This run uses the IHP SG13G2 PDK with a modified .lib file. The gates' delay, capacitance and power values were changed, so the results differ from those of the original IHP SG13G2. The other PDK files (.lef, .gds, wire RC) are unchanged.

--- config.mk ---
export PLATFORM = ihp-sg13g2
export DESIGN_NAME = muldiv_unit_flat
export DESIGN_NICKNAME = d
export VERILOG_FILES = /design/src/rtl/muldiv_unit_pkg.sv /design/src/rtl/muldiv_unit_if.sv /design/src/rtl/muldiv_unit.sv /design/src/flat_wrapper.sv
export SDC_FILE = /design/constraint.sdc
export NUM_CORES = 1
export LEC_CHECK = 0
export BUFFER_PORTS_ARGS = -buffer_cell sg13g2_buf_2
export CORE_MARGIN = 20
export CORE_UTILIZATION = 63
export DETAILED_ROUTE_END_ITERATION = 10
export LIB_FILES = /design/modified/sg13g2_stdcell_typ_1p20V_25C.lib
export PLACE_DENSITY_LB_ADDON = 0.08
export RECOVER_POWER = 100
export SYNTH_ARGS = -nofsm -noshare
export SYNTH_HDL_FRONTEND = slang
export SYNTH_SLANG_ARGS = --single-unit
--- constraint.sdc ---
create_clock -name clk -period 4.2 [get_ports clk]
set_clock_uncertainty 0.2 [all_clocks]
set_input_delay 1.26 -clock clk [delete_from_list [all_inputs] [get_ports clk]]
set_output_delay 1.26 -clock clk [all_outputs]
set_load 0.03 [all_outputs]
--- src/rtl/muldiv_unit_pkg.sv ---
// Shared definitions for the iterative RV32M multiply/divide unit:
// operand width, funct3 opcodes and the control FSM state encoding.
package muldiv_unit_pkg;

  localparam int XLEN = 32;

  localparam logic [2:0] OP_MUL    = 3'd0;
  localparam logic [2:0] OP_MULH   = 3'd1;
  localparam logic [2:0] OP_MULHSU = 3'd2;
  localparam logic [2:0] OP_MULHU  = 3'd3;
  localparam logic [2:0] OP_DIV    = 3'd4;
  localparam logic [2:0] OP_DIVU   = 3'd5;
  localparam logic [2:0] OP_REM    = 3'd6;
  localparam logic [2:0] OP_REMU   = 3'd7;

  typedef enum logic [1:0] {
    ST_IDLE,
    ST_CALC,
    ST_FIX,
    ST_DONE
  } state_e;

endpackage

--- src/rtl/muldiv_unit_if.sv ---
// Request/write-back bundle between the issue stage (master) and the
// multiply/divide unit (slave).
interface muldiv_unit_if;
  import muldiv_unit_pkg::*;

  logic            start;
  logic            flush;
  logic [2:0]      op;
  logic [XLEN-1:0] rs1_val;
  logic [XLEN-1:0] rs2_val;
  logic [4:0]      rd;
  logic            busy;
  logic            done;
  logic            wb_we;
  logic [4:0]      wb_rd;
  logic [XLEN-1:0] wb_val;

  modport master (
    output start, flush, op, rs1_val, rs2_val, rd,
    input  busy, done, wb_we, wb_rd, wb_val
  );

  modport slave (
    input  start, flush, op, rs1_val, rs2_val, rd,
    output busy, done, wb_we, wb_rd, wb_val
  );

endinterface

--- src/rtl/muldiv_unit.sv ---
// Iterative RV32M multiply/divide: shift-add multiply and restoring divide
// on unsigned magnitudes sharing one 2*XLEN accumulator, sign fixed up at the end.
module muldiv_unit #(
  parameter int XLEN = muldiv_unit_pkg::XLEN
) (
  input  logic         clk,
  input  logic         rst_n,
  muldiv_unit_if.slave bus
);
  import muldiv_unit_pkg::*;

  localparam int CW = $clog2(XLEN);
  localparam logic [XLEN-1:0] MIN_NEG = {1'b1, {(XLEN-1){1'b0}}};

  state_e            state_q, state_d;
  logic [2:0]        op_q, op_d;
  logic [4:0]        rd_q, rd_d;
  logic [CW-1:0]     cnt_q, cnt_d;
  logic [2*XLEN-1:0] acc_q, acc_d;
  logic [XLEN-1:0]   opnd_q, opnd_d;
  logic              neg_q, neg_d;
  logic [XLEN-1:0]   wb_val_q, wb_val_d;
  logic [4:0]        wb_rd_q, wb_rd_d;

  logic              a_signed, b_signed, sign_a, sign_b;
  logic [XLEN-1:0]   mag_a, mag_b;
  logic              div_zero, div_ovf;
  logic [XLEN-1:0]   fast_val;
  logic [XLEN:0]     mul_sum, div_shift;
  logic [2*XLEN-1:0] mul_next, div_next, prod;
  logic              div_ge;
  logic [XLEN-1:0]   div_diff, rem_fix, fix_res;

  // Operand decode for the request currently on the bus.
  always_comb begin
    a_signed = (bus.op == OP_MULH) || (bus.op == OP_MULHSU) ||
               (bus.op == OP_DIV)  || (bus.op == OP_REM);
    b_signed = (bus.op == OP_MULH) || (bus.op == OP_DIV) || (bus.op == OP_REM);
    sign_a   = a_signed & bus.rs1_val[XLEN-1];
    sign_b   = b_signed & bus.rs2_val[XLEN-1];
    mag_a    = sign_a ? -bus.rs1_val : bus.rs1_val;
    mag_b    = sign_b ? -bus.rs2_val : bus.rs2_val;
    div_zero = bus.op[2] && (bus.rs2_val == '0);
    div_ovf  = ((bus.op == OP_DIV) || (bus.op == OP_REM)) &&
               (bus.rs1_val == MIN_NEG) && (bus.rs2_val == '1);
    if (div_zero) begin
      fast_val = bus.op[1] ? bus.rs1_val : '1;
    end else begin
      fast_val = bus.op[1] ? '0 : MIN_NEG;
    end
  end

  // Low half holds multiplier / dividend-then-quotient; high half holds product / remainder.
  always_comb begin
    mul_sum   = {1'b0, acc_q[2*XLEN-1:XLEN]} + (acc_q[0] ? {1'b0, opnd_q} : '0);
    mul_next  = {mul_sum, acc_q[XLEN-1:1]};
    div_shift = {acc_q[2*XLEN-1:XLEN], acc_q[XLEN-1]};
    div_ge    = div_shift >= {1'b0, opnd_q};
    div_diff  = div_shift[XLEN-1:0] - opnd_q;
    div_next  = {(div_ge ? div_diff : div_shift[XLEN-1:0]), acc_q[XLEN-2:0], div_ge};
    prod      = neg_q ? -acc_q : acc_q;
    rem_fix   = neg_q ? -acc_q[2*XLEN-1:XLEN] : acc_q[2*XLEN-1:XLEN];
    if (op_q[2]) begin
      fix_res = op_q[1] ? rem_fix : prod[XLEN-1:0];
    end else begin
      fix_res = (op_q == OP_MUL) ? prod[XLEN-1:0] : prod[2*XLEN-1:XLEN];
    end
  end

  always_comb begin
    state_d  = state_q;
    op_d     = op_q;
    rd_d     = rd_q;
    cnt_d    = cnt_q;
    acc_d    = acc_q;
    opnd_d   = opnd_q;
    neg_d    = neg_q;
    wb_val_d = wb_val_q;
    wb_rd_d  = wb_rd_q;
    unique case (state_q)
      ST_IDLE: begin
        if (bus.start && !bus.flush) begin
          op_d   = bus.op;
          rd_d   = bus.rd;
          cnt_d  = '0;
          acc_d  = {{XLEN{1'b0}}, mag_a};
          opnd_d = mag_b;
          neg_d  = (bus.op == OP_REM) ? sign_a : (sign_a ^ sign_b);
          if (div_zero || div_ovf) begin
            wb_val_d = fast_val;
            wb_rd_d  = bus.rd;
            state_d  = ST_DONE;
          end else begin
            state_d  = ST_CALC;
          end
        end
      end
      ST_CALC: begin
        if (bus.flush) begin
          state_d = ST_IDLE;
        end else begin
          acc_d = op_q[2] ? div_next : mul_next;
          cnt_d = cnt_q + 1'b1;
          if (cnt_q == CW'(XLEN-1)) state_d = ST_FIX;
        end
      end
      ST_FIX: begin
        if (bus.flush) begin
          state_d = ST_IDLE;
        end else begin
          wb_val_d = fix_res;
          wb_rd_d  = rd_q;
          state_d  = ST_DONE;
        end
      end
      ST_DONE: state_d = ST_IDLE;
      default: state_d = ST_IDLE;
    endcase
  end

  always_ff @(posedge clk or negedge rst_n) begin
    if (!rst_n) begin
      state_q  <= ST_IDLE;
      op_q     <= '0;
      rd_q     <= '0;
      cnt_q    <= '0;
      acc_q    <= '0;
      opnd_q   <= '0;
      neg_q    <= 1'b0;
      wb_val_q <= '0;
      wb_rd_q  <= '0;
    end else begin
      state_q  <= state_d;
      op_q     <= op_d;
      rd_q     <= rd_d;
      cnt_q    <= cnt_d;
      acc_q    <= acc_d;
      opnd_q   <= opnd_d;
      neg_q    <= neg_d;
      wb_val_q <= wb_val_d;
      wb_rd_q  <= wb_rd_d;
    end
  end

  // A flush landing on the DONE cycle cancels the write-back.
  assign bus.busy   = (state_q != ST_IDLE);
  assign bus.done   = (state_q == ST_DONE) && !bus.flush;
  assign bus.wb_we  = bus.done && (wb_rd_q != 5'd0);
  assign bus.wb_rd  = wb_rd_q;
  assign bus.wb_val = wb_val_q;

endmodule

--- src/flat_wrapper.sv ---
// flat-port wrapper written by rule: the top's interface ports become plain ports
module muldiv_unit_flat import muldiv_unit_pkg::*;
#(
  parameter int XLEN = muldiv_unit_pkg::XLEN
)
  (clk, rst_n, bus_start, bus_flush, bus_op, bus_rs1_val, bus_rs2_val, bus_rd, bus_busy, bus_done, bus_wb_we, bus_wb_rd, bus_wb_val);
  muldiv_unit_if bus_i ();
  input  logic clk;
  input  logic rst_n;
  input wire logic [$bits(bus_i.start)-1:0] bus_start;
  input wire logic [$bits(bus_i.flush)-1:0] bus_flush;
  input wire logic [$bits(bus_i.op)-1:0] bus_op;
  input wire logic [$bits(bus_i.rs1_val)-1:0] bus_rs1_val;
  input wire logic [$bits(bus_i.rs2_val)-1:0] bus_rs2_val;
  input wire logic [$bits(bus_i.rd)-1:0] bus_rd;
  output wire logic [$bits(bus_i.busy)-1:0] bus_busy;
  output wire logic [$bits(bus_i.done)-1:0] bus_done;
  output wire logic [$bits(bus_i.wb_we)-1:0] bus_wb_we;
  output wire logic [$bits(bus_i.wb_rd)-1:0] bus_wb_rd;
  output wire logic [$bits(bus_i.wb_val)-1:0] bus_wb_val;
  assign bus_i.start = bus_start;
  assign bus_i.flush = bus_flush;
  assign bus_i.op = bus_op;
  assign bus_i.rs1_val = bus_rs1_val;
  assign bus_i.rs2_val = bus_rs2_val;
  assign bus_i.rd = bus_rd;
  assign bus_busy = bus_i.busy;
  assign bus_done = bus_i.done;
  assign bus_wb_we = bus_i.wb_we;
  assign bus_wb_rd = bus_i.wb_rd;
  assign bus_wb_val = bus_i.wb_val;
  muldiv_unit #(.XLEN(XLEN)) u_core (.clk(clk), .rst_n(rst_n), .bus(bus_i));
endmodule
--- ihp-sg13g2_excerpts/config.mk ---
# Some lines of ihp-sg13g2/config.mk
# The design's config.mk overrides what is set with ?=.
export DONT_USE_CELLS += \
sg13g2_lgcp_1 \
sg13g2_sighold \
sg13g2_slgcp_1 \
sg13g2_dfrbp_2
export IO_PLACER_V ?= Metal2
export IO_PLACER_H ?= Metal3
export CORE_MARGIN ?= 17.5
export PLACE_DENSITY ?= 0.65
export MIN_ROUTING_LAYER    ?= Metal2
export MAX_ROUTING_LAYER    ?= Metal5
--- ihp-sg13g2_excerpts/tech.lef ---
# Some lines of ihp-sg13g2/lef/sg13g2_tech.lef
LAYER Metal2
  TYPE ROUTING ;
  DIRECTION VERTICAL ;
  PITCH 0.48 ;
  WIDTH 0.20 ;
END Metal2
LAYER Metal3
  TYPE ROUTING ;
  DIRECTION HORIZONTAL ;
  PITCH 0.42 ;
  WIDTH 0.20 ;
END Metal3
LAYER Metal4
  TYPE ROUTING ;
  DIRECTION VERTICAL ;
  PITCH 0.48 ;
  WIDTH 0.20 ;
END Metal4
LAYER Metal5
  TYPE ROUTING ;
  DIRECTION HORIZONTAL ;
  PITCH 0.42 ;
  WIDTH 0.20 ;
END Metal5
# Some lines of ihp-sg13g2/lef/sg13g2_stdcell.lef
SITE CoreSite
  CLASS CORE ;
  SIZE 0.48 BY 3.78 ;
END CoreSite
--- ihp-sg13g2_excerpts/setRC.tcl ---
# Some lines of ihp-sg13g2/setRC.tcl
# kohm/um and pF/um, for estimates until the routed wires are extracted.
set_layer_rc -layer Metal2 -resistance 2.53519E-03 -capacitance 1.69121E-04
set_layer_rc -layer Metal3 -resistance 1.54329E-03 -capacitance 1.82832E-04
set_layer_rc -layer Metal4 -resistance 6.31424E-04 -capacitance 1.66454E-04
set_layer_rc -layer Metal5 -resistance 6.84051E-04 -capacitance 8.57431E-05
set_wire_rc -signal -resistance 2.07259E-03 -capacitance 1.73072E-04
set_wire_rc -clock -resistance 2.48603E-03 -capacitance 1.44812E-04
--- ihp-sg13g2_excerpts/modified/cells.lib ---
/* Modified .lib (not the original IHP SG13G2 values) */
/* An excerpt, not the whole library; the values are the modified ones that the flow read. Cells:
   for some kinds of gate, the type with the most total area after synthesis of run 1. Some cells of
   the worst setup path after synthesis of run 1 are included. Some of that path's arcs have their
   delay table, with only the index points near the path's slews and loads. Further tables are
   examples, with their first few index points only. Everything else is left out. */
/* /design/modified/sg13g2_stdcell_typ_1p20V_25C.lib (modified) */
library (sg13g2_stdcell_typ_1p20V_25C) {
  delay_model : table_lookup;
  capacitive_load_unit (1,pf);
  leakage_power_unit : "1pW";
  time_unit : "1ns";
  voltage_unit : "1V";
  input_threshold_pct_fall : 50;
  input_threshold_pct_rise : 50;
  nom_voltage : 1.2;
  output_threshold_pct_fall : 50;
  output_threshold_pct_rise : 50;
  slew_lower_threshold_pct_fall : 20;
  slew_lower_threshold_pct_rise : 20;
  slew_upper_threshold_pct_fall : 80;
  slew_upper_threshold_pct_rise : 80;
  power_lut_template (POWER_7x7ds1) {
    variable_1 : input_transition_time;
    variable_2 : total_output_net_capacitance;
  }
  lu_table_template (TIMING_DELAY_7x7ds1) {
    variable_1 : input_net_transition;
    variable_2 : total_output_net_capacitance;
  }
  power_lut_template (passive_POWER_7x1ds1) {
    variable_1 : input_transition_time;
  }
  cell (sg13g2_a21oi_1) {
    area : 9.072;
    cell_leakage_power : 141.951;
    pin (Y) {
      direction : "output";
      function : "!((A1*A2)+B1)";
      timing () {
        related_pin : "A2";
        timing_sense : negative_unate;
        timing_type : combinational;
        cell_fall (TIMING_DELAY_7x7ds1) {
          index_1 ("0.0966, 0.174, 0.3294");
          index_2 ("0.001, 0.0234");
          values ( \
            "0.0819535, 0.198409", \
            "0.103345, 0.234953", \
            "0.133098, 0.29522" \
          );
        }
      }
    }
    pin (A1) {
      direction : "input";
      capacitance : 0.00412907;
      rise_capacitance : 0.00409071;
      fall_capacitance : 0.00416743;
    }
    pin (A2) {
      direction : "input";
      capacitance : 0.0041778;
      rise_capacitance : 0.00424127;
      fall_capacitance : 0.00411433;
    }
    pin (B1) {
      direction : "input";
      capacitance : 0.00394326;
      rise_capacitance : 0.00403986;
      fall_capacitance : 0.00384667;
    }
  }
  cell (sg13g2_and2_1) {
    area : 9.072;
    cell_leakage_power : 203.663;
    pin (X) {
      direction : "output";
      function : "(A*B)";
      timing () {
        related_pin : "A";
        timing_sense : positive_unate;
        timing_type : combinational;
        cell_rise (TIMING_DELAY_7x7ds1) {
          index_1 ("0.0186, 0.0966");
          index_2 ("0.001, 0.0234");
          values ( \
            "0.0755791, 0.153993", \
            "0.112275, 0.191799" \
          );
        }
      }
    }
    pin (A) {
      direction : "input";
      capacitance : 0.00353416;
      rise_capacitance : 0.00353667;
      fall_capacitance : 0.00353163;
    }
    pin (B) {
      direction : "input";
      capacitance : 0.00352521;
      rise_capacitance : 0.0035994;
      fall_capacitance : 0.00345101;
    }
  }
  cell (sg13g2_buf_1) {
    area : 7.2576;
    cell_leakage_power : 291.237;
    pin (X) {
      direction : "output";
      function : "A";
    }
    pin (A) {
      direction : "input";
      capacitance : 0.00230866;
      rise_capacitance : 0.00233858;
      fall_capacitance : 0.00227873;
    }
  }
  cell (sg13g2_buf_4) {
    area : 14.5152;
    pin (X) {
      direction : "output";
      function : "A";
      timing () {
        related_pin : "A";
        timing_sense : positive_unate;
        timing_type : combinational;
        cell_fall (TIMING_DELAY_7x7ds1) {
          index_1 ("0.0186, 0.0966, 0.174");
          index_2 ("0.001, 0.0936, 0.156");
          values ( \
            "0.0611957, 0.124113, 0.158818", \
            "0.0978482, 0.161754, 0.196612", \
            "0.122034, 0.187985, 0.222812" \
          );
        }
      }
    }
    pin (A) {
      direction : "input";
      capacitance : 0.00377619;
      rise_capacitance : 0.00393638;
      fall_capacitance : 0.00361601;
    }
  }
  cell (sg13g2_dfrbpq_1) {
    area : 48.9888;
    cell_leakage_power : 1026.14;
    pin (Q) {
      direction : "output";
      function : "IQ";
      timing () {
        related_pin : "CLK";
        timing_sense : non_unate;
        timing_type : rising_edge;
        cell_rise (TIMING_DELAY_7x7ds1) {
          index_1 ("0.0186, 0.0966, 0.174");
          index_2 ("0.001, 0.0234, 0.039");
          values ( \
            "0.134428, 0.190538, 0.22779", \
            "0.166739, 0.223344, 0.260695", \
            "0.188815, 0.245315, 0.282657" \
          );
        }
      }
    }
    pin (CLK) {
      direction : "input";
      capacitance : 0.00340671;
      rise_capacitance : 0.0036523;
      fall_capacitance : 0.00312018;
      internal_power () {
        rise_power (passive_POWER_7x1ds1) {
          index_1 ("0.0186, 0.0966, 0.174");
          values ( \
            "0.00651761, 0.00628969, 0.00630527" \
          );
        }
      }
    }
    pin (D) {
      direction : "input";
      capacitance : 0.00174613;
      rise_capacitance : 0.00173372;
      fall_capacitance : 0.00175856;
    }
    pin (RESET_B) {
      direction : "input";
      capacitance : 0.00625659;
      rise_capacitance : 0.00626881;
      fall_capacitance : 0.00624641;
    }
    ff (IQ,IQN) {
      clear : "RESET_B'";
      clocked_on : "CLK";
      next_state : "D";
    }
  }
  cell (sg13g2_inv_1) {
    area : 5.4432;
    cell_leakage_power : 140.497;
    pin (Y) {
      direction : "output";
      function : "!(A)";
      timing () {
        related_pin : "A";
        timing_sense : negative_unate;
        timing_type : combinational;
        cell_rise (TIMING_DELAY_7x7ds1) {
          index_1 ("0.0186, 0.0966, 0.174");
          index_2 ("0.001, 0.0234");
          values ( \
            "0.0252946, 0.104423", \
            "0.0489951, 0.156676", \
            "0.0608349, 0.198067" \
          );
        }
      }
    }
    pin (A) {
      direction : "input";
      capacitance : 0.00321154;
      rise_capacitance : 0.0032695;
      fall_capacitance : 0.0031536;
    }
  }
  cell (sg13g2_mux2_1) {
    area : 18.144;
    cell_leakage_power : 615.847;
    pin (X) {
      direction : "output";
      function : "(!S*A0)+(S*A1)";
      timing () {
        related_pin : "A0";
        timing_sense : positive_unate;
        timing_type : combinational;
        cell_rise (TIMING_DELAY_7x7ds1) {
          index_1 ("0.0186, 0.0966, 0.174");
          index_2 ("0.001, 0.0234, 0.039");
          values ( \
            "0.0972031, 0.184091, 0.238706", \
            "0.140898, 0.228195, 0.282929", \
            "0.170631, 0.259027, 0.313937" \
          );
        }
      }
    }
    pin (A0) {
      direction : "input";
      capacitance : 0.00389277;
      rise_capacitance : 0.00395221;
      fall_capacitance : 0.00383331;
    }
    pin (A1) {
      direction : "input";
      capacitance : 0.00403845;
      rise_capacitance : 0.00409766;
      fall_capacitance : 0.00397925;
    }
    pin (S) {
      direction : "input";
      capacitance : 0.00707043;
      rise_capacitance : 0.00713523;
      fall_capacitance : 0.00700564;
    }
  }
  cell (sg13g2_nand2_1) {
    area : 7.2576;
    cell_leakage_power : 142.18;
    pin (Y) {
      direction : "output";
      function : "!(A*B)";
    }
    pin (A) {
      direction : "input";
      capacitance : 0.00294365;
      rise_capacitance : 0.00298619;
      fall_capacitance : 0.0029011;
    }
    pin (B) {
      direction : "input";
      capacitance : 0.00303768;
      rise_capacitance : 0.00315795;
      fall_capacitance : 0.0029174;
    }
  }
  cell (sg13g2_nand3b_1) {
    area : 12.7008;
    pin (Y) {
      direction : "output";
      function : "!(!A_N*B*C)";
      timing () {
        related_pin : "C";
        timing_sense : negative_unate;
        timing_type : combinational;
        cell_fall (TIMING_DELAY_7x7ds1) {
          index_1 ("0.174, 0.3294");
          index_2 ("0.001, 0.0234");
          values ( \
            "0.091737, 0.227725", \
            "0.112727, 0.268088" \
          );
        }
      }
    }
    pin (A_N) {
      direction : "input";
      capacitance : 0.00226701;
      rise_capacitance : 0.00229757;
      fall_capacitance : 0.00223644;
    }
    pin (B) {
      direction : "input";
      capacitance : 0.00303255;
      rise_capacitance : 0.00314037;
      fall_capacitance : 0.00292473;
    }
    pin (C) {
      direction : "input";
      capacitance : 0.00304964;
      rise_capacitance : 0.00317337;
      fall_capacitance : 0.0029259;
    }
  }
  cell (sg13g2_nor2_1) {
    area : 7.2576;
    cell_leakage_power : 124.385;
    pin (Y) {
      direction : "output";
      function : "!(A+B)";
    }
    pin (A) {
      direction : "input";
      capacitance : 0.003588;
      rise_capacitance : 0.00355437;
      fall_capacitance : 0.00362163;
    }
    pin (B) {
      direction : "input";
      capacitance : 0.00344449;
      rise_capacitance : 0.00353147;
      fall_capacitance : 0.0033575;
    }
  }
  cell (sg13g2_nor4_2) {
    area : 21.7728;
    pin (Y) {
      direction : "output";
      function : "!(A+B+C+D)";
      timing () {
        related_pin : "D";
        timing_sense : negative_unate;
        timing_type : combinational;
        cell_rise (TIMING_DELAY_7x7ds1) {
          index_1 ("0.0186, 0.0966, 0.174");
          index_2 ("0.001, 0.0468");
          values ( \
            "0.0753417, 0.411296", \
            "0.10471, 0.442293", \
            "0.126336, 0.475332" \
          );
        }
      }
    }
    pin (A) {
      direction : "input";
      capacitance : 0.00679548;
      rise_capacitance : 0.00671697;
      fall_capacitance : 0.00687397;
    }
    pin (B) {
      direction : "input";
      capacitance : 0.00674625;
      rise_capacitance : 0.00672578;
      fall_capacitance : 0.00676671;
    }
    pin (C) {
      direction : "input";
      capacitance : 0.00669303;
      rise_capacitance : 0.00672618;
      fall_capacitance : 0.00665988;
    }
    pin (D) {
      direction : "input";
      capacitance : 0.00653008;
      rise_capacitance : 0.00674804;
      fall_capacitance : 0.00631213;
    }
  }
  cell (sg13g2_o21ai_1) {
    area : 9.072;
    cell_leakage_power : 258.346;
    pin (Y) {
      direction : "output";
      function : "!((A1+A2)*B1)";
      timing () {
        related_pin : "A1";
        timing_sense : negative_unate;
        timing_type : combinational;
        cell_rise (TIMING_DELAY_7x7ds1) {
          index_1 ("0.0186, 0.0966");
          index_2 ("0.001, 0.0234, 0.039");
          values ( \
            "0.0842203, 0.28177, 0.41704", \
            "0.120139, 0.3226, 0.458227" \
          );
        }
      }
      internal_power () {
        related_pin : "B1";
        rise_power (POWER_7x7ds1) {
          index_1 ("0.0186, 0.0966, 0.174");
          index_2 ("0.001, 0.0234, 0.039");
          values ( \
            "0.00132913, 0.00173218, 0.0017262", \
            "0.00120876, 0.00154695, 0.00157753", \
            "0.00132513, 0.00143342, 0.00154043" \
          );
        }
      }
    }
    pin (A1) {
      direction : "input";
      capacitance : 0.00455159;
      rise_capacitance : 0.00467664;
      fall_capacitance : 0.00442654;
    }
    pin (A2) {
      direction : "input";
      capacitance : 0.00450981;
      rise_capacitance : 0.00476218;
      fall_capacitance : 0.00425744;
    }
    pin (B1) {
      direction : "input";
      capacitance : 0.004333;
      rise_capacitance : 0.00445449;
      fall_capacitance : 0.00421151;
    }
  }
  cell (sg13g2_or2_1) {
    area : 9.072;
    cell_leakage_power : 245.875;
    pin (X) {
      direction : "output";
      function : "(A+B)";
    }
    pin (A) {
      direction : "input";
      capacitance : 0.00249344;
      rise_capacitance : 0.00248389;
      fall_capacitance : 0.00250297;
    }
    pin (B) {
      direction : "input";
      capacitance : 0.00232009;
      rise_capacitance : 0.00237245;
      fall_capacitance : 0.00226772;
    }
  }
  cell (sg13g2_or4_1) {
    area : 14.5152;
    pin (X) {
      direction : "output";
      function : "(A+B+C+D)";
      timing () {
        related_pin : "A";
        timing_sense : positive_unate;
        timing_type : combinational;
        cell_fall (TIMING_DELAY_7x7ds1) {
          index_1 ("0.0186, 0.0966, 0.174");
          index_2 ("0.001, 0.0234");
          values ( \
            "0.14906, 0.218634", \
            "0.170008, 0.239565", \
            "0.185119, 0.255177" \
          );
        }
      }
    }
    pin (A) {
      direction : "input";
      capacitance : 0.00261373;
      rise_capacitance : 0.00262703;
      fall_capacitance : 0.00260043;
    }
    pin (B) {
      direction : "input";
      capacitance : 0.00252212;
      rise_capacitance : 0.00255757;
      fall_capacitance : 0.00248668;
    }
    pin (C) {
      direction : "input";
      capacitance : 0.00248903;
      rise_capacitance : 0.00254052;
      fall_capacitance : 0.00243755;
    }
    pin (D) {
      direction : "input";
      capacitance : 0.00240611;
      rise_capacitance : 0.00251144;
      fall_capacitance : 0.00230079;
    }
  }
  cell (sg13g2_xnor2_1) {
    area : 14.5152;
    cell_leakage_power : 428.487;
    pin (Y) {
      direction : "output";
      function : "!(A^B)";
      timing () {
        related_pin : "A";
        timing_sense : non_unate;
        timing_type : combinational;
        cell_rise (TIMING_DELAY_7x7ds1) {
          index_1 ("0.0186, 0.0966");
          index_2 ("0.001, 0.0234");
          values ( \
            "0.0630995, 0.216241", \
            "0.0950478, 0.253556" \
          );
        }
      }
      internal_power () {
        related_pin : "B";
        rise_power (POWER_7x7ds1) {
          index_1 ("0.0186, 0.0966, 0.174");
          index_2 ("0.001, 0.0234, 0.039");
          values ( \
            "0.00437506, 0.00435688, 0.00425762", \
            "0.00418961, 0.00427632, 0.00425525", \
            "0.00419268, 0.00428398, 0.00425374" \
          );
        }
      }
    }
    pin (A) {
      direction : "input";
      capacitance : 0.00758942;
      rise_capacitance : 0.00763422;
      fall_capacitance : 0.00754461;
    }
    pin (B) {
      direction : "input";
      capacitance : 0.00686922;
      rise_capacitance : 0.00689797;
      fall_capacitance : 0.00684046;
    }
  }
}
The following results are with the modified .lib, not the original.
### The excerpt's cells in the synthesized netlist of run 1

Instances and area:

| cell | number | total area (um^2) |
|---|---|---|
| dfrbpq_1 | 149 | 7,299.3 |
| o21ai_1 | 346 | 3,138.9 |
| xnor2_1 | 160 | 2,322.4 |
| nand2_1 | 301 | 2,184.5 |
| buf_1 | 253 | 1,836.2 |
| a21oi_1 | 133 | 1,206.6 |
| nor2_1 | 163 | 1,183.0 |
| mux2_1 | 37 | 671.3 |
| and2_1 | 44 | 399.2 |
| inv_1 | 64 | 348.4 |
| buf_4 | 19 | 275.8 |
| or2_1 | 28 | 254.0 |
| or4_1 | 14 | 203.2 |
| nand3b_1 | 9 | 114.3 |
| nor4_2 | 5 | 108.9 |
| types not in the excerpt (19) | 525 | 5,829.4 |
| total | 2,250 | 27,375.4 |

### Cell delays on the worst setup path before layout of run 1

OpenSTA, ideal clock, no wires.

| launch | value |
|---|---|
| path kind | input to register |
| arrival at the input port | 1.2600 ns |

Arc by arc:

| cell | pins | transitions | input transition (ns) | load (pF) | cell delay (ns) | output arrival (ns) |
|---|---|---|---|---|---|---|
| buf_4 | A -> X | fall -> fall | 0.0000 | 0.0213 | 0.0662 | 1.3262 |
| or4_1 | A -> X | fall -> fall | 0.0300 | 0.0026 | 0.1572 | 1.4833 |
| buf_2 | A -> X | fall -> fall | 0.0327 | 0.0131 | 0.0823 | 1.5656 |
| nor4_2 | D -> Y | fall -> rise | 0.0330 | 0.0099 | 0.1459 | 1.7115 |
| nand4_1 | D -> Y | rise -> fall | 0.1762 | 0.0115 | 0.1931 | 1.9046 |
| nor4_2 | D -> Y | fall -> rise | 0.1498 | 0.0099 | 0.1865 | 2.0912 |
| nand3b_1 | B -> Y | rise -> fall | 0.1903 | 0.0026 | 0.1010 | 2.1922 |
| buf_2 | A -> X | fall -> fall | 0.0629 | 0.0128 | 0.0957 | 2.2879 |
| or4_1 | D -> X | fall -> fall | 0.0334 | 0.0026 | 0.1216 | 2.4095 |
| buf_2 | A -> X | fall -> fall | 0.0328 | 0.0128 | 0.0819 | 2.4914 |
| or4_1 | D -> X | fall -> fall | 0.0326 | 0.0026 | 0.1213 | 2.6127 |
| buf_2 | A -> X | fall -> fall | 0.0328 | 0.0136 | 0.0829 | 2.6955 |
| nor3_2 | C -> Y | fall -> rise | 0.0336 | 0.0231 | 0.1830 | 2.8785 |
| nand3b_1 | C -> Y | rise -> fall | 0.2168 | 0.0036 | 0.1140 | 2.9925 |
| buf_4 | A -> X | fall -> fall | 0.0659 | 0.0172 | 0.0945 | 3.0870 |
| nor4_2 | C -> Y | fall -> rise | 0.0291 | 0.0115 | 0.1910 | 3.2780 |
| a21oi_1 | A2 -> Y | rise -> fall | 0.1938 | 0.0064 | 0.1396 | 3.4176 |
| nor3_2 | C -> Y | fall -> rise | 0.0869 | 0.0037 | 0.0958 | 3.5134 |
| a21o_1 | B1 -> X | rise -> rise | 0.0855 | 0.0017 | 0.0953 | 3.6087 |

| end of the path | value |
|---|---|
| data arrival time | 3.6087 ns |
| required time | 3.8979 ns |
| slack | 0.2892 ns |

The following results are with the modified .lib, not the original.
==> metrics.md, run 1 <==
| Metric | Value |
|---|---|
| Run status | finished, violations left |
| Failing checks | max-fanout violations |
| Grt ovf | 0 |
| Hpwl dp | 53.80 mm |
| Max-slew headroom | between 60% and 70% |
| Die width | roughly 250 um |
| Synthesis-to-layout area growth | 6.203% |
| Worst reg2reg path depth | 14 |
| First-pass GRT wire length | 102.1 mm |
| DRC | 0 |
| Initial antenna violation count | 0 |
| Final hold violation count | 0 |
| CTS tree | built |
| Max-fanout violation count | 1 |
| Biggest area consumer among synthesized cells | dfrbpq_1 |
| Post-synthesis net count | ~2.3k |
| Worst Path Class, Setup | in2reg |
| Pwr per Cell Area | approximately 230 nW/um^2 |
| Via count | approximately 16k |
| Vias in the first global route | 15.02k |
| I/O Buffers | 115 |
| Vias per Instance | just under 7 |
| GRT Total Usage | between 10% and 20% |
| #FFs+latches synth | about 150 |
| Yosys top cell area share | 26.66% |
| Core area | between 40000 and 50000 sq um |
| Max-slew violations | 0 |
| Hold depth | 2 |
| Seq/Total Area, Yosys | 26.66% |
| RD Place Congestion | between 0.5 and 0.6 |
| CTS root buffer | buf_8 |
| Final period utilization | about 96% |
| Post-cts gate resize count | 0 |
| Setup bufs post-CTS | 0 |
| Mapped Cells | ~2.3k |
| Hold WS | 0.06486 ns |
| RSZ-0062 raised after global routing | no |
| Synthesized cell area | approximately 27000 sq um |
| Type of the tightest min-delay check | reg2reg |
| Layout cell share with drive strength beyond 1 | 6.296% |
| Starting Density | ~65% |
| Die Y | between 200 and 250 um |
| Initial drt markers | roughly 1.2k |
| Antenna Cells | 0 |
| CP endpoint kind | flop |
| VDD IR max | ~4.8 mV |
| Final wirelength | about 67 mm |
| Leakage Power | between 2000 and 2500 nW |
| Max Cap Viol | 0 |
| Minimum clock period | 4.019 ns |
| Mean Syn Cell Area | roughly 12 sq um |
| Maximum net fanout on the critical path | 8 |
| Drt wl/cell | around 29 um |
| Fmax | around 0.25 GHz |
| Synth warnings | 1 |
| Nets | roughly 2.4k |
| Tapcell count | 0 |
| Worst Path Required | between 4 and 5 ns |
| Crit path arrival time | roughly 4.1 ns |
| # clock sinks | about 150 |
| Setup crit start kind | primary input |
| Clock Path Buffers | 3 |
| Largest cells by area after synthesis | dfrbpq_1 (27%), o21ai_1 (11%), xnor2_1 (8.5%), nand2_1 (8.0%), buf_1 (6.7%) |
| Site Rows | 54 |
| Pre-antenna DRT Iters | 5 |
| Setup TNS | 0 ns |
| Slew @ Worst Pin | around 0.83 ns |
| # IOs | 116 |
| Remaining antenna violation count after routing | 0 |
| CTS Buf Count | 49 |
| Die ar. | 61730 sq um |
| # hold bufs at CTS | 0 |
| H-tree depth | 5 |
| Largest net degree at the start of global routing | 17 |
| Worst-Skew Late Latency | roughly 0.37 ns |
| Clock Pin Slew Worst Setup and Hold Paths | about 0.03 ns |
| Distinct cells, synth | 34 |
| Setup-failing EPs final | 0 |
state kept, by name, indices dropped and copies added (netlist names):
| name | cells |
|---|---|
| u_core.acc_q | 64 |
| u_core.state_q | 2 |
| u_core.bus.wb_rd | 5 |
| u_core.bus.wb_val | 32 |
| u_core.rd_q | 5 |
| u_core.opnd_q | 32 |
| u_core.neg_q | 1 |
| u_core.cnt_q | 5 |
| u_core.op_q | 3 |
logic make-up (layout without fill, tap and decap cells):
group | count (synthesis) | after routing | synth area share, %
and+or+nand+nor | 853 | 853 | 26.56
AOI/OAI and AO/OA | 604 | 604 | 21.57
buffers and inverters | 377 | 462 | 10.56
xor gates and xnor gates | 230 | 230 | 12.20
DFF | 149 | 149 | 26.66
muxes | 37 | 37 | 2.452
final cells by class:
type                    count  area [sq um]
clock buffers              60          1664
fillers                  2248         13350
inverters                  65         359.3
multi-input cells        1724         17170
flip-flops and latches    149          7299
repair buffers            337          2582
Yosys cell counts:
cell / instances
a21o_1: 28
a21oi_1: 133
a21oi_2: 3
a221oi_1: 38
a22oi_1: 56
and2_1: 44
and3_1: 7
buf_1: 253
buf_2: 36
buf_4: 19
buf_8: 4
dfrbpq_1: 149
inv_1: 64
inv_4: 1
mux2_1: 37
nand2_1: 301
nand2b_1: 59
nand3_1: 60
nand3b_1: 9
nand4_1: 28
nor2_1: 163
nor2_2: 1
nor2b_1: 35
nor2b_2: 1
nor3_1: 60
nor3_2: 4
nor4_1: 18
nor4_2: 5
o21ai_1: 346
or2_1: 28
or3_1: 16
or4_1: 14
xnor2_1: 160
xor2_1: 70
worst max-delay path, stage by stage:
cell and delay [ns]:
buf_1 0.10, or4_1 0.21, nor4_2 0.19, nand3b_1 0.23, nor3_2 0.24, nand4_1 0.27, nor3_2 0.20, nand3b_1 0.19
nor3_1 0.30, nand4_1 0.14, and2_1 0.15, nand2b_1 0.11, buf_2 0.16, buf_1 0.16, nand2_1 0.07, o21ai_1 0.08
worst paths after layout:
kind | to | slack (ns) | from
max | u_core.bus.wb_val[21] | 0.18 | bus_rs1_val[3]
min | u_core.bus.wb_val[22] | 0.06 | u_core.bus.wb_val[22]
max reg2reg | u_core.acc_q[40] | 0.39 | u_core.opnd_q[0]
min reg2reg | u_core.bus.wb_val[22] | 0.06 | u_core.bus.wb_val[22]
max in group asynchronous | u_core.bus.wb_val[18] | 1.88 | rst_n
min in group asynchronous | u_core.rd_q[3] | 1.04 | rst_n
power by group:
part	total (W)	internal, W	switching, W
Sequential	0.00171	0.00138	0.000333
Combinational	0.00316	0.000885	0.00228
Clock	0.00169	0.00110	0.000589
placed cells by master, fill, tap and decap left out, types with 7 or more instances in the layout:
cell | netlist | layout
o21ai_1 | 346 | 346
nand2_1 | 301 | 301
buf_1 | 253 | 262
nor2_1 | 163 | 163
xnor2_1 | 160 | 160
dfrbpq_1 | 149 | 149
a21oi_1 | 133 | 135
buf_2 | 36 | 75
xor2_1 | 70 | 70
inv_1 | 64 | 64
nor3_1 | 60 | 60
nand3_1 | 60 | 60
nand2b_1 | 59 | 59
a22oi_1 | 56 | 56
and2_1 | 44 | 44
a221oi_1 | 38 | 38
mux2_1 | 37 | 37
nor2b_1 | 35 | 36
buf_8 | 4 | 33
or2_1 | 28 | 28
nand4_1 | 28 | 28
a21o_1 | 28 | 28
nor4_1 | 18 | 18
or3_1 | 16 | 16
buf_16 | 0 | 16
or4_1 | 14 | 14
buf_4 | 19 | 11
nand3b_1 | 9 | 9
and3_1 | 7 | 7
through the flow:
stage / worst slack (ns) / util, % / area, sq um / power (W) / std cells
floorplan: 0.2892 / - / 27380 / 0.004108 / 2250
global placement: 0.01257 / 64.85 / 27510 / 0.004719 / 2275
detailed placement: -0.08062 / 64.85 / 27510 / 0.004799 / 2275
CTS: 0.3060 / 68.78 / 29180 / 0.006504 / 2335
global route: 0.03762 / 68.54 / 29080 / 0.006962 / 2335
finish: 0.1813 / 68.54 / 29080 / 0.006566 / 2335
routing by layer:
metal | global-route usage [%] | vias to the layer above | routed length (um)
Metal5 | 0 | - | 76
Metal4 | 0.4817 | 12 | 5006
Metal3 | 22.44 | 774 | 30280
Metal2 | 34.74 | 7530 | 31790
Metal1 | - | 7800 | -
Power figures use the tool's default switching activity.
==> run 2: changes to the inputs <==
--- a/config.mk
+++ b/config.mk
@@ -5,6 +5,7 @@
 export SDC_FILE = /design/constraint.sdc
 export NUM_CORES = 1
 export LEC_CHECK = 0
+export ABC_AREA = 1
 export BUFFER_PORTS_ARGS = -buffer_cell sg13g2_buf_2
 export CORE_MARGIN = 20
 export CORE_UTILIZATION = 63
The following results are with the modified .lib, not the original.
==> run 2 against run 1 <==
Compared with the run above: the run ends with max-fanout violations, negative setup slack unresolved; sequential share of layout area down 1.1 points; combinational power up 32%; synthesized cell count up 11%.
==> metrics.md, run 2 <==
| Metric | Value |
|---|---|
| # clock sinks | 149 (unchanged) |
| First-pass GRT wire length | 100.7 mm (-1.4%) |
| Dpl cells | 2680 (+18%) |
| H-tree depth | 5 (unchanged) |
| Mean Syn Cell Area | 10.88 sq um (-11%) |
| I/O Buffers | 115 (unchanged) |
| Biggest area consumer among synthesized cells | dfrbpq_1 |
| WL Metal4 | 5.120 mm (+2.3%) |
| Max Cap Viol | 0 (unchanged) |
| CTS tree | built |
| Minimum clock period | 4.366 ns (+0.3474 ns) |
| Seq/Total Area, Yosys | 26.92% (+0.25 points) |
| Antenna Cells | 0 (unchanged) |
| Synth cell count leaders | nand2_1 (760), nand3_1 (334), inv_1 (332) |
| #FFs+latches synth | 149 (unchanged) |
| RSZ-0062 raised after global routing | yes |
| Pwr per Cell Area | 257.4 nW/um^2 (+14%) |
| VDD IR max | 10.39 mV (+120%) |
| CTS root buffer | buf_8 |
| Starting Density | 64.21% (-0.32 points) |
| Mapped Cells | 2493 (+11%) |
| Final Non-Filler Cells | 2760 (+18%) |
| Clock Pin Slew Worst Setup and Hold Paths | 0.03 ns (about the same) |
| Drt wl/cell | 23.13 um (-20%) |
| Cell with the most instances after synthesis | nand2_1 |
| Type of the tightest min-delay check | reg2reg |
| DRC | 0 (unchanged) |
| Top_reg_cell synth | dfrbpq_1 |
| Tapcell count | 0 (unchanged) |
| Metal3 routed WL | 26.29 mm (-13%) |
| Remaining antenna violation count after routing | 0 (unchanged) |
| Largest net degree at the start of global routing | 17 (unchanged) |
| Worst Path Class, Setup | in2reg |
| Fin util | 71.87% (+3.3 points) |
| Hpwl dp | 51.80 mm (-3.7%) |
| Synthesis-to-layout area growth | 11.92% |
| CP endpoint kind | flop |
| Largest cells by area after synthesis | dfrbpq_1 (27%), nand2_1 (20%), nand3_1 (11%), o21ai_1 (7.1%), inv_1 (6.7%) |
| Yosys top cell area share | 26.92% (+0.25 points) |
| Setup crit start kind | primary input |
| Max-fanout violation count | 1 (unchanged) |
| Crit path top cell by count | nand2_2 |
| Metal2 wire length | 32.41 mm (+1.9%) |
| Delay-heaviest family, CP | simple AND/OR/NAND/NOR gates |
| Distinct cells, synth | 36 (+5.9%) |
| Vias in the first global route | 15.76k (+4.9%) |
| Nets | 2827 (+18%) |
| Synth warnings | 1 (unchanged) |
| Max reg flops | 64 (unchanged) |
| CP max stage delay | 0.19 ns (-0.11 ns) |
| Leakage Power | 1886 nW (-7.4%) |
| CTS Buf Count | 49 (unchanged) |
| Crit-path slowest cell | nand4_1 |
| Max-slew headroom | 84.79% (+18 points) |
| RD Place Congestion | 0.5171 (-2.8%) |
| Pre-CTS setup slack | -0.4216 ns (-0.3410 ns) |
| Final period utilization | 104.0% (+8.3 points) |
| Crit path arrival time | 4.43 ns (+0.36 ns) |
| Clock Path Buffers | 3 (unchanged) |
| Core area | 42230 sq um (-0.46%) |
| Highest-count cells in the layout ignoring fill and taps | nand2_1 (756), nand3_1 (334), inv_1 (332) |
| Initial antenna violation count | 0 (unchanged) |
| Run status | finished, violations left |
| # IOs | 116 (unchanged) |
| Initial drt markers | 1155 (-2.6%) |
| Synthesized cell area | 27120 sq um (-0.95%) |
| Busiest grt layer | Metal2 |
| Final wirelength | 63.84 mm (-4.9%) |
| Metal4 Usage GRT | 0.5551% (+0.073 points) |
| Setup-failing EPs final | 37 (+37) |
| Worst Path Required | 4.26 ns (about the same) |
| Die Y | 247.5 um (-0.40%) |
| Post-layout worst setup margin | -0.1660 ns (-0.3474 ns) |
| Post-synthesis net count | 2569 (+10%) |
| Slew @ Worst Pin | 0.3814 ns (-0.4475 ns) |
| Fmax | 0.2290 GHz (-8.0%) |
| Maximum net fanout on the critical path | 8 (unchanged) |
| Via count | 16.79k (+4.2%) |
| Failing checks | max-fanout violations, negative setup slack |
| Reg with most FFs | u_core.acc_q |
| Max-slew violations | 0 (unchanged) |
| Worst-Skew Late Latency | 0.37 ns (about the same) |
| Layout cell share with drive strength beyond 1 | 8.225% (+1.9 points) |
| GRT Total Usage | 13.59% (-0.48 points) |
| Worst Path Buf+Inv | 7 (+4) |
| Vias per Instance | 6.083 (-12%) |
| Pre-antenna DRT Iters | 5 (unchanged) |
| Die width | 247.5 um (-0.40%) |
| Metal3 Resource Use GR | 19.98% (-2.5 points) |
| Grt ovf | 0 (unchanged) |
| Site Rows | 54 (unchanged) |
| Most common cell after layout, fill and taps aside | nand2_1 |
| Final hold violation count | 0 (unchanged) |
| Metal2 Use GR | 35.62% (+0.88 points) |
| Die ar. | 61240 sq um (-0.80%) |
-- run 2: repair_timing --
action,CTS,global route
endpoints found under the setup margin,1,39
setup buffers,2,18
pin swaps,5,17
gates cloned,0,0
hold buffers,0,0
gates resized for setup,0,20
-- run 2: per-stage QoR --
| stage | hold slack, ns | setup TNS, ns | cell area (sq um) | total power (W) |
|---|---|---|---|---|
| detailed placement | 0.04718 | -14.45 | 28440 | 0.006010 |
| global route | 0.06698 | -15.75 | 30350 | 0.008434 |
| floorplan | 0.05315 | -7.865 | 27150 | 0.004993 |
| CTS | 0.05414 | -0.001727 | 30120 | 0.007726 |
| global placement | 0.04804 | -9.534 | 28440 | 0.005884 |
| finish | 0.05099 | -4.772 | 30350 | 0.007812 |
-- run 2: final cells by class --
class | instances | area, sq um
Clock buffer | 60 | 1664
Inverter | 349 | 2016
Timing Repair Buffer | 377 | 3155
Multi-Input combinational cell | 1825 | 16210
Sequential cell | 149 | 7299
Fill cell | 2179 | 11880
-- run 2: per-layer routing --
| layer | share of wire (%) | vias up |
|---|---|---|
| Metal4 | 8.0 | 2 |
| Metal5 | 0.023 | - |
| Metal2 | 51 | 7526 |
| Metal1 | - | 8532 |
| Metal3 | 41 | 730 |
-- run 2: kinds of logic (layout without fill, tap and decap cells) --
kind of cell           count (synthesis)  count (layout)  synth area share [%]
AO/OA/AOI/OAI                        285             285                 10.16
XOR/XNOR                              88              88                 4.711
buffers and inverters                519             786                 13.36
flip-flops                           149             149                 26.92
multiplexers                           6               6                0.4015
AND/OR/NAND/NOR                     1446            1446                 44.45
-- run 2: path summary, 6_finish.rpt --
check | depth (start not counted) | startpoint | slack [ns] | endpoint
setup / recovery | 40 | bus_rs1_val[3] | -0.17 | u_core.bus.wb_val[1]
min in group asynchronous | 1 | rst_n | 1.11 | u_core.opnd_q[11]
setup reg to reg | 39 | u_core.acc_q[2] | 0.15 | u_core.bus.wb_val[2]
hold reg to reg | 2 | u_core.bus.wb_val[15] | 0.05 | u_core.bus.wb_val[15]
hold / removal | 2 | u_core.bus.wb_val[15] | 0.05 | u_core.bus.wb_val[15]
max in group asynchronous | 4 | rst_n | 1.82 | u_core.acc_q[45]
-- run 2: tightest hold or removal path, delay by kind of cell (launching register included) --
| kind | cells | cell delay (ns) |
|---|---|---|
| flops | 1 | 0.15 |
| simple gates | 2 | 0.07 |
-- run 2: report_power, final --
part	internal (W)	switching, W	total [W]
sequential	0.00155	0.000419	0.00197
clock	0.00110	0.000581	0.00168
combinational	0.00122	0.00294	0.00416
